**config.mk**
```make
export PLATFORM = asap7
export DESIGN_NAME = fifo_burst_reader
export DESIGN_NICKNAME = d
export VERILOG_FILES = /design/src/rtl/fifo_burst_reader.sv
export SDC_FILE = /design/constraint.sdc
export NUM_CORES = 1
export LEC_CHECK = 0
export ABC_CLOCK_PERIOD_IN_PS = 459
export BUFFER_PORTS_ARGS = -buffer_cell BUFx4_ASAP7_75t_R
export CAP_MARGIN = 20
export CORE_MARGIN = 2
export CORE_UTILIZATION = 40
export CORNER = TC
export CTS_BUF_LIST = BUFx2_ASAP7_75t_R
export CTS_CLUSTER_SIZE = 20
export DETAILED_ROUTE_END_ITERATION = 7
export GPL_TIMING_DRIVEN = 0
export PLACE_DENSITY = 0.66
export REMOVE_ABC_BUFFERS = 1
export SETUP_SLACK_MARGIN = 10.0
export SYNTH_ARGS = -nofsm -noshare
export SYNTH_HDL_FRONTEND = slang
export SYNTH_SLANG_ARGS = --single-unit
```
**constraint.sdc**
```tcl
# times in ps, capacitances in fF
create_clock -name clk_i -period 459 [get_ports clk_i]
set_input_delay 91.8 -clock clk_i [delete_from_list [all_inputs] [get_ports clk_i]]
set_output_delay 91.8 -clock clk_i [all_outputs]
set_load 1 [all_outputs]
```
**src/rtl/fifo_burst_reader.sv**
```systemverilog
// Burst reader for a showahead FIFO: drains q/empty/usedw/rdreq into a registered
// valid/ready stream framed by last_o. Define FIFO_BURST_READER_STATS_EN for burst counters.
module fifo_burst_reader #(
  parameter int DWIDTH    = 4,
  parameter int AWIDTH    = 7,
  parameter int BURST_LEN = 8,
  parameter int TIMEOUT   = 16
) (
  input  logic              clk_i,
  input  logic              srst_i,
  input  logic [DWIDTH-1:0] fifo_q_i,
  input  logic              fifo_empty_i,
  input  logic [AWIDTH:0]   fifo_usedw_i,
  output logic              fifo_rdreq_o,
  output logic [DWIDTH-1:0] data_o,
  output logic              valid_o,
  output logic              last_o,
  input  logic              ready_i
`ifdef FIFO_BURST_READER_STATS_EN
  ,
  output logic [15:0]       bursts_o,
  output logic [15:0]       short_bursts_o
`endif
);

  localparam int UW  = AWIDTH + 1;
  localparam int BLW = $clog2(BURST_LEN + 1);
  localparam int TW  = $clog2(TIMEOUT + 1);

  localparam logic [UW-1:0]  BURST_LEN_U = UW'(BURST_LEN);
  localparam logic [BLW-1:0] BURST_LEN_B = BLW'(BURST_LEN);
  localparam logic [BLW-1:0] BEAT_ONE    = BLW'(1);
  localparam logic [TW-1:0]  TIMEOUT_T   = TW'(TIMEOUT);
  localparam logic [TW-1:0]  TIMER_ONE   = TW'(1);

  typedef enum logic [0:0] {
    IDLE  = 1'b0,
    BURST = 1'b1
  } state_t;

  state_t             state_q, state_d;
  logic [BLW-1:0]     beats_left_q, beats_left_d;
  logic [TW-1:0]      timer_q, timer_d;
  logic [DWIDTH-1:0]  data_q;
  logic               valid_q;
  logic               last_q;

  logic accept_s;
  logic pop_s;
  logic full_s;
  logic timeout_s;
  logic start_s;

  assign accept_s  = !valid_q || ready_i;
  assign pop_s     = (state_q == BURST) && !fifo_empty_i && accept_s && !srst_i;
  assign full_s    = (fifo_usedw_i >= BURST_LEN_U);
  assign timeout_s = (timer_q == TIMEOUT_T) && !fifo_empty_i;
  assign start_s   = (state_q == IDLE) && (full_s || timeout_s);

  assign fifo_rdreq_o = pop_s;
  assign data_o       = data_q;
  assign valid_o      = valid_q;
  assign last_o       = last_q;

  // Burst sequencing: idle timer, burst entry and beat countdown.
  always_comb begin
    state_d      = state_q;
    beats_left_d = beats_left_q;
    timer_d      = timer_q;
    case (state_q)
      IDLE: begin
        if (fifo_empty_i) begin
          timer_d = '0;
        end else if (timer_q != TIMEOUT_T) begin
          timer_d = timer_q + TIMER_ONE;
        end else begin
          timer_d = timer_q;
        end
        // A timeout entry only happens with usedw < BURST_LEN, so the cast cannot truncate.
        if (start_s) begin
          state_d      = BURST;
          timer_d      = '0;
          beats_left_d = full_s ? BURST_LEN_B : BLW'(fifo_usedw_i);
        end else begin
          state_d = IDLE;
        end
      end
      BURST: begin
        timer_d = '0;
        if (pop_s) begin
          beats_left_d = beats_left_q - BEAT_ONE;
          if (beats_left_q == BEAT_ONE) begin
            state_d = IDLE;
          end else begin
            state_d = BURST;
          end
        end else begin
          state_d = BURST;
        end
      end
      default: begin
        state_d      = IDLE;
        beats_left_d = '0;
        timer_d      = '0;
      end
    endcase
  end

  // Sequencer state registers.
  always_ff @(posedge clk_i) begin
    if (srst_i) begin
      state_q      <= IDLE;
      beats_left_q <= '0;
      timer_q      <= '0;
    end else begin
      state_q      <= state_d;
      beats_left_q <= beats_left_d;
      timer_q      <= timer_d;
    end
  end

  // Output stage: load on pop, drop valid when drained, hold while stalled.
  always_ff @(posedge clk_i) begin
    if (srst_i) begin
      data_q  <= '0;
      valid_q <= 1'b0;
      last_q  <= 1'b0;
    end else if (pop_s) begin
      data_q  <= fifo_q_i;
      valid_q <= 1'b1;
      last_q  <= (beats_left_q == BEAT_ONE);
    end else if (accept_s) begin
      data_q  <= data_q;
      valid_q <= 1'b0;
      last_q  <= 1'b0;
    end else begin
      data_q  <= data_q;
      valid_q <= valid_q;
      last_q  <= last_q;
    end
  end

`ifdef FIFO_BURST_READER_STATS_EN
  logic [15:0] bursts_q;
  logic [15:0] short_bursts_q;

  assign bursts_o       = bursts_q;
  assign short_bursts_o = short_bursts_q;

  // Burst statistics; a short burst is one entered by timeout.
  always_ff @(posedge clk_i) begin
    if (srst_i) begin
      bursts_q       <= 16'd0;
      short_bursts_q <= 16'd0;
    end else if (start_s) begin
      bursts_q       <= bursts_q + 16'd1;
      short_bursts_q <= full_s ? short_bursts_q : (short_bursts_q + 16'd1);
    end else begin
      bursts_q       <= bursts_q;
      short_bursts_q <= short_bursts_q;
    end
  end
`endif

endmodule

```
==> results of run 1 <==
cells in the final DEF, fill, tap and decap left out, drive strengths merged, types with 4 or more instances in the layout:
| cell | n |
|---|---|
| NAND2 | 9 |
| INV | 12 |
| AO21 | 4 |
| NOR2 | 6 |
| BUF | 25 |
| AND2 | 5 |
| DFFHQN | 16 |
| AND3 | 7 |
| OA211 | 7 |
routing by layer:
layer	global-route usage	wire length, um	up-vias
M7	0	0	-
M6	0	0	0
M5	0.0133	9	0
M4	0.0267	31	9
M3	0.0501	94	36
M2	0.0725	95	425
M1	-	-	356
worst register-to-register path: cells and delay by family (launching register included):
| family | cells | stage delay, ps |
|---|---|---|
| compound gates | 4 | 148 |
| simple gates | 1 | 25 |
| flops | 1 | 92 |
power groups by stage:
stage,Clock [W],Sequential (W),Combinational [W]
after CTS,0.0000213,0.0000461,0.0000185
after floorplan,0,0.0000475,0.0000118
after global routing,0.0000226,0.0000463,0.0000192
final,0.0000213,0.0000461,0.0000183
after detailed placement,0,0.0000479,0.0000185
after global placement,0,0.0000478,0.0000183
how the worst max path moves through the flow:
stage	startpoint	endpoint	slack [ps]	cells after the start
final	state_q	fifo_rdreq_o	129	3
after global routing	state_q	fifo_rdreq_o	120	3
after CTS	state_q	fifo_rdreq_o	127	3
after detailed placement	fifo_usedw_i[3]	timer_q[2]	144	6
after global placement	fifo_usedw_i[3]	timer_q[2]	143	6
after floorplan	fifo_usedw_i[3]	timer_q[2]	179	5
registers in the layout (all words and copies together) (netlist names):
name,count
last_o,1
valid_o,1
state_q,1
beats_left_q,4
data_o,4
timer_q,5
metrics by stage:
stage	setup WS [ps]	util	cells
5_1_grt	120	0.546	152
3_3_place_gp	143	0.536	148
3_5_place_dp	144	0.536	148
2_1_floorplan	179	-	88
6_report	129	0.546	152
4_1_cts	127	0.546	152
final cells by class:
cell class                      instances  share of cell area
Sequential cell                        16               0.306
Clock inverter                          1             0.00382
Timing Repair Buffer                   22               0.147
Clock buffer                            3              0.0143
Multi-Input combinational cell         61               0.422
Tap cell                               38              0.0726
Inverter                               11              0.0344
logic make-up (layout without fill, tap and decap cells):
family	count (synthesis)	count (layout)	share of synthesized area
DFF	16	16	0.384
and+or+nand+nor	35	35	0.267
xor gates and xnor gates	4	4	0.0528
buffers and inverters	15	37	0.0852
AOI/OAI and AO/OA	22	22	0.211
==> impl_metrics.toml, run 1 <==
[power]
seqPwrFrac = 0.538
combPwrFrac = 0.214
power-per-cell-area_nw_per_um2 = 5610
p_sw_frac = 0.275
internal-power_w = 0.0000621
clockPowerShare = 0.248
switchingPower_w = 0.0000236
power_w = 0.0000857
peakVddDrop_mv = 2.42
p_leak_nw = 13.1

[finish]
final_nets = 131
ff_latch_area_sq_um = 4.67
syn2layout_area_growth_pct = 25.7
multi_input_area_sq_um = 6.44
fin_area_sq_um = 15.3
drive_above_1_share = 0.447
diodes = 0
nFillCells = 171

[route]
avgViaCountPerCell = 5.43
first_iter_violations = 19
first_pass_iters = 2
routed-via-count = 826
wirelength_um = 230
wire_per_inst_um = 1.51
drc = 0
ant_nets = 0

[timing]
setup_violations = 0
clock_skew_ps = 3.55
hold_viol = 0
rsz0062_at_grt = "false"
max_freq_mhz = 3030
final.setup.tns_ps = 0
slew_violations = 0
fin_crit_sh = 0.719
finalCriticalPeriod_ps = 330
tightestPinTransition_ps = 89.0
max_slew_margin = 0.722
hold_ws_ps = 66.6

[floorplanning]
fp.dieW_um = 9.51
die_y_um = 9.51
start_util = 0.434
fp-row-count = 19
core_sq_um = 28.0
die_area_sq_um = 90.4
num_io_pins = 23

[logic_synthesis]
synthesis.area_sq_um = 12.1
synth_seq_cells = 16
synth-main-ff-cell = "DFFHQNx1"
avgSynthCellArea_sq_um = 0.132
synth_largest_area_cell = "DFFHQNx1"
synth_top_area_frac = 0.384
synth_common_cells = "DFFHQNx1 (16), INVx1 (10), NAND2x1 (9), AND3x1 (7), OA211x2 (7)"
yosys-top-cells-area = "DFFHQNx1 (38%), OA211x2 (6.7%), NAND2x1 (6.5%)"
syn_inst = 92
synth.most_common_cell = "DFFHQNx1"
yosys_warnings = 1
async_flop_share = 0
synth_cell_types = 27
synth_seq_area_share = 0.384

[worst_hold_path]
hold_path.class = "input port to flip-flop"
hold_end = "beats_left_q[3]"
min_delay_path_depth = 2
min-delay-start = "srst_i"

[critical_path]
critPathTopFamily = "flip-flops"
end_kind = "output pin"
slowest_delay_ps = 92
required_ps = 367
worst-r2r-cell-count = 5
cp.arrival_ps = 238
path_buf_inv = 1
r2r_start = "state_q"
cp-start-kind = "flip-flop"
critical_path_peak_fanout = 10
r2r_slack_ps = 180
worst-setup-path-type = "flip-flop to output pin"
crit_chain = "NOR2x2 > OA211x2 > BUFx4"
slowest_stage = "DFFHQNx1"
r2r_end = "beats_left_q[2]"

[global_routing]
grt_pass1_wl_um = 377
grt_max_degree = 11
grt_pass1_vias = 810
grt_remaining_overflow = 0
grt.total_usage = 0.0326

[clock_tree]
root_buffer = "BUFx2"
tritoncts = "built"
hold_buffers = 0
clk-insertion-delay-late_ps = 45
htree_levels = 1
clkTransAtPathRegs_ps = 30
cts_setup_buffers = 0
cts_made_buffers = 3
clock-sinks = 16
cts.path.max_buffers = 2
cts_resized = 0

[run]
drv_cap = 0

[placed_design]
gp_congestion = 0.483
post-dp-hpwl_um = 189
io_buffers = 22
post_dp_cell_area_sq_um = 15.0

[status]
status = "finished, final reports clean"
Note: power is estimated with default switching activity, not from simulation.
==> run 2, diff against run 1 <==
--- a/config.mk
+++ b/config.mk
@@ -5,7 +5,7 @@
 export SDC_FILE = /design/constraint.sdc
 export NUM_CORES = 1
 export LEC_CHECK = 0
-export ABC_CLOCK_PERIOD_IN_PS = 459
+export ABC_CLOCK_PERIOD_IN_PS = 281
 export BUFFER_PORTS_ARGS = -buffer_cell BUFx4_ASAP7_75t_R
 export CAP_MARGIN = 20
 export CORE_MARGIN = 2
@@ -15,7 +15,7 @@
 export CTS_CLUSTER_SIZE = 20
 export DETAILED_ROUTE_END_ITERATION = 7
 export GPL_TIMING_DRIVEN = 0
-export PLACE_DENSITY = 0.66
+export PLACE_DENSITY = 0.68
 export REMOVE_ABC_BUFFERS = 1
 export SETUP_SLACK_MARGIN = 10.0
 export SYNTH_ARGS = -nofsm -noshare
==> constraint.sdc (replaced) <==
# times in ps, capacitances in fF
create_clock -name clk_i -period 281 [get_ports clk_i]
set_input_delay 56.2 -clock clk_i [delete_from_list [all_inputs] [get_ports clk_i]]
set_output_delay 56.2 -clock clk_i [all_outputs]
set_load 1 [all_outputs]
==> impl_metrics.toml, run 2 (synthesis results as in run 1) <==
[status]
status = "finished, final reports clean"

[worst_hold_path]
hold_path.class = "input port to flip-flop"
min-delay-start = "srst_i"
min_delay_path_depth = 2
hold_end = "beats_left_q[3]"

[timing]
fin_crit_sh = 0.901
finalCriticalPeriod_ps = 253
rsz0062_at_grt = "false"
final.setup.tns_ps = 0
max_slew_margin = 0.774
tightestPinTransition_ps = 72.3
hold_viol = 0
clock_skew_ps = 3.69
setup_ws_ps = 27.7
slew_violations = 0
setup_violations = 0
max_freq_mhz = 3950
hold_ws_ps = 30.9

[clock_tree]
root_buffer = "BUFx2"
htree_levels = 1
cts.path.max_buffers = 2
cts_made_buffers = 3
clk-insertion-delay-late_ps = 44
clkTransAtPathRegs_ps = 29
hold_buffers = 0
clock-sinks = 16
tritoncts = "built"

[finish]
regMostFlops = "timer_q"
final_cells = 153
final_nets = 132
syn2layout_area_growth_pct = 26.5
largest_reg_flops = 5
diodes = 0
nFillCells = 172
layout_common_cells = "BUFx4 (22), DFFHQNx1 (15), INVx1 (10)"
drive_above_1_share = 0.461
layout_commonest_cell = "BUFx4"

[global_routing]
grtUsagem2 = 0.0625
grt_remaining_overflow = 0
grt_pass1_wl_um = 350
use_m4 = 0.0267
top_usage_layer = "M2"
grt_max_degree = 11
grt_use_m3 = 0.0497
grt_pass1_vias = 807
grt.total_usage = 0.0309

[route]
avgViaCountPerCell = 5.41
wire_per_inst_um = 1.43
routed-via-count = 827
drc = 0
wirelength_um = 219
first_iter_violations = 23
ant_nets = 0
first_pass_iters = 2

[power]
combPwrFrac = 0.222
seqPwrFrac = 0.535
peakVddDrop_mv = 4.15
internal-power_w = 0.000102
p_sw_frac = 0.271
clockPowerShare = 0.243
switchingPower_w = 0.0000378
power-per-cell-area_nw_per_um2 = 9090
power_w = 0.000140
p_leak_nw = 13.3

[critical_path]
r2r_start = "state_q"
critPathTopFamily = "flip-flops"
slowest_delay_ps = 66
worst-setup-path-type = "flip-flop to output pin"
crit_chain = "NOR2x2 > OA211x2 > BUFx4"
slowest_stage = "DFFHQNx2"
cp.arrival_ps = 197
path_buf_inv = 1
required_ps = 225
end_kind = "output pin"
r2r_slack_ps = 42
cp-start-kind = "flip-flop"
worst-r2r-cell-count = 6
critical_path_peak_fanout = 4
r2r_end = "timer_q[3]"
crit_start = "state_q"

[placed_design]
gp_congestion = 0.481
pre_cts_ws_ps = 0.422
io_buffers = 22
post-dp-hpwl_um = 182
place_inst = 148

[floorplanning]
core_sq_um = 28.0
start_util = 0.434
die_area_sq_um = 90.4
fp.dieW_um = 9.51
die_y_um = 9.51
fp-row-count = 19
num_io_pins = 23

[run]
drv_cap = 0
==> run 2: cell count changes in the layout (fill, tap and decap cells not counted), sizes merged <==
cell	previous run	this run
BUF	25	26
==> run 2: power by group through the flow <==
stage | registers, W | logic [W] | clock network [W]
3_5_place_dp | 0.0000782 | 0.0000301 | 0
5_1_grt | 0.0000750 | 0.0000325 | 0.0000366
2_1_floorplan | 0.0000776 | 0.0000193 | 0
6_report | 0.0000747 | 0.0000310 | 0.0000339
3_3_place_gp | 0.0000781 | 0.0000298 | 0
4_1_cts | 0.0000748 | 0.0000313 | 0.0000346
==> run 2: how the worst max path moves through the flow <==
stage	slack, ps	cells past startpoint	to
after floorplan	16	5	beats_left_q[2]
after detailed placement	0.4	6	timer_q[3]
after global routing	21	3	fifo_rdreq_o
after CTS	26	3	fifo_rdreq_o
after global placement	0.8	6	timer_q[2]
final	28	3	fifo_rdreq_o
==> run 2: timing repair <==
action | in CTS | in global routing
gates resized for setup | 1 | 0
endpoints found under the setup margin | 2 | 0
setup buffers | 1 | 0
==> run 2: cell type report <==
class                      instances  area (sq um)  share of cell area
multi-input combinational         61          6.44               0.419
sequential                        16          4.68               0.305
timing repair buffer              23          2.33               0.152
tap                               38          1.11              0.0721
inverter                          11         0.525              0.0342
clock buffer                       3         0.219              0.0142
clock inverter                     1        0.0583             0.00380
==> run 2: metrics by stage <==
stage | cell area, sq um | util
2_1_floorplan | 11.6 | -
3_3_place_gp | 15.0 | 0.536
3_5_place_dp | 15.0 | 0.536
4_1_cts | 15.4 | 0.549
5_1_grt | 15.4 | 0.549
6_report | 15.4 | 0.549
==> run 2: per-layer routing <==
layer / share of wire / vias to the layer above / wire length [um]
M3: 0.40 / 43 / 87
M5: 0.055 / 0 / 12
M7: 0 / - / 0
M4: 0.15 / 11 / 33
M6: 0 / 0 / 0
M2: 0.39 / 415 / 85
M1: - / 358 / -
==> run 3, diff against run 2 <==
--- a/config.mk
+++ b/config.mk
@@ -16,7 +16,6 @@
 export DETAILED_ROUTE_END_ITERATION = 7
 export GPL_TIMING_DRIVEN = 0
 export PLACE_DENSITY = 0.68
-export REMOVE_ABC_BUFFERS = 1
 export SETUP_SLACK_MARGIN = 10.0
 export SYNTH_ARGS = -nofsm -noshare
 export SYNTH_HDL_FRONTEND = slang
==> impl_metrics.toml, run 3 (synthesis results as in run 1) <==
[global_routing]
grt_pass1_vias = 881
grt_pass1_wl_um = 389
grt_max_degree = 11
grt_remaining_overflow = 0
grt.total_usage = 0.0328

[clock_tree]
root_buffer = "BUFx2"
cts.path.max_buffers = 2
clkTransAtPathRegs_ps = 32
cts_made_buffers = 3
clk-insertion-delay-late_ps = 45
htree_levels = 1
clock-sinks = 16
hold_buffers = 0
tritoncts = "built"

[run]
drv_cap = 0

[critical_path]
critical_path_peak_fanout = 4
end_kind = "output pin"
required_ps = 225
worst-setup-path-type = "flip-flop to output pin"
slowest_stage = "DFFHQNx1"
critPathTopFamily = "flip-flops"
cp-start-kind = "flip-flop"
crit_chain = "BUFx6f > NOR2x2 > OA211x2 > BUFx4"
path_buf_inv = 2
slowest_delay_ps = 59
crit_start = "state_q"
cp.arrival_ps = 203
r2r_start = "state_q"

[worst_hold_path]
min-delay-start = "srst_i"
hold_path.class = "input port to flip-flop"

[route]
ant_nets = 0
wirelength_um = 235
wire_per_inst_um = 1.52
avgViaCountPerCell = 5.65
first_pass_iters = 2
routed-via-count = 876
first_iter_violations = 8
drc = 0

[floorplanning]
core_sq_um = 28.0
die_area_sq_um = 90.4
num_io_pins = 23
die_y_um = 9.51
start_util = 0.434
fp.dieW_um = 9.51
fp-row-count = 19

[timing]
max_slew_margin = 0.811
final.setup.tns_ps = 0
clock_skew_ps = 3.89
fin_crit_sh = 0.923
finalCriticalPeriod_ps = 259
max_freq_mhz = 3850
slew_violations = 0
tightestPinTransition_ps = 60.5
rsz0062_at_grt = "false"
hold_ws_ps = 17.5
hold_viol = 0
setup_violations = 0

[finish]
diodes = 0
drive_above_1_share = 0.462
regMostFlops = "timer_q"
final_nets = 134
syn2layout_area_growth_pct = 28.6
largest_reg_flops = 5
layout_common_cells = "BUFx4 (21), DFFHQNx1 (16), INVx1 (10)"
layout_commonest_cell = "BUFx4"
nFillCells = 157

[logic_synthesis]
synth_fp_nets = 108

[power]
power-per-cell-area_nw_per_um2 = 9070
peakVddDrop_mv = 3.77
power_w = 0.000142
p_leak_nw = 13.6

[placed_design]
gp_congestion = 0.485
io_buffers = 21
post-dp-hpwl_um = 191

[status]
status = "finished, final reports clean"
[run 3: cell count changes in the layout (fill, tap and decap cells not counted)]
cell and delta:
DFFHQNx1 +1, BUFx2 +1, BUFx6f +2, BUFx4 -1
DFFHQNx2 -1
[run 3: timing repair]
| item | 4_1_cts | 5_1_grt |
|---|---|---|
| setup buffers | 1 | 0 |
| gates resized for setup | 0 | 0 |
| setup endpoints to repair | 1 | 0 |
[run 3: through the flow]
stage                util  setup WS [ps]  instance area (sq um)  std cells
floorplan               -           24.7                   12.1         92
global placement    0.550           1.68                   15.4        151
detailed placement  0.550          0.943                   15.4        151
CTS                 0.558           20.5                   15.6        155
global route        0.558           14.5                   15.6        155
finish              0.558           21.5                   15.6        155
[run 3: path summary, 6_finish.rpt]
check	slack (ps)	endpoint	cells past startpoint
worst max-delay path	22	fifo_rdreq_o	4
worst min-delay path	17	beats_left_q[3]	2
worst max register to register	34	timer_q[2]	7
worst min register to register	68	beats_left_q[2]	1
[run 3: final cells by class]
class | instances | area, sq um | share of cell area
multi-input combinational | 61 | 6.44 | 0.413
sequential | 16 | 4.67 | 0.299
timing repair buffer | 22 | 2.23 | 0.143
tap | 38 | 1.11 | 0.0710
inverter | 11 | 0.525 | 0.0336
buffer | 3 | 0.365 | 0.0233
clock buffer | 3 | 0.219 | 0.0140
clock inverter | 1 | 0.0583 | 0.00373
[run 3: power by group]
group          internal [W]   total, W  switching [W]
combinational     0.0000198  0.0000325      0.0000127
clock             0.0000120  0.0000347      0.0000227
sequential        0.0000709  0.0000744     0.00000350
[run 3: metal layers]
metal | track usage | part of all wire | vias up | wire, um
M1 | - | - | 362 | -
M2 | 0.0709 | 0.41 | 458 | 97
M3 | 0.0573 | 0.44 | 33 | 103
M4 | 0.0131 | 0.047 | 23 | 11
M5 | 0.0206 | 0.094 | 0 | 22
M6 | 0 | 0 | 0 | 0
M7 | 0 | 0 | - | 0
[run 3: worst reg2reg max path, stage by stage (launching register included)]
cell and delay, ps:
DFFHQNx1 59, BUFx6f 21, BUFx3 25, INVx1 21, OR2x2 27, AO21x1 28
NOR3x1 27, AND3x1 31
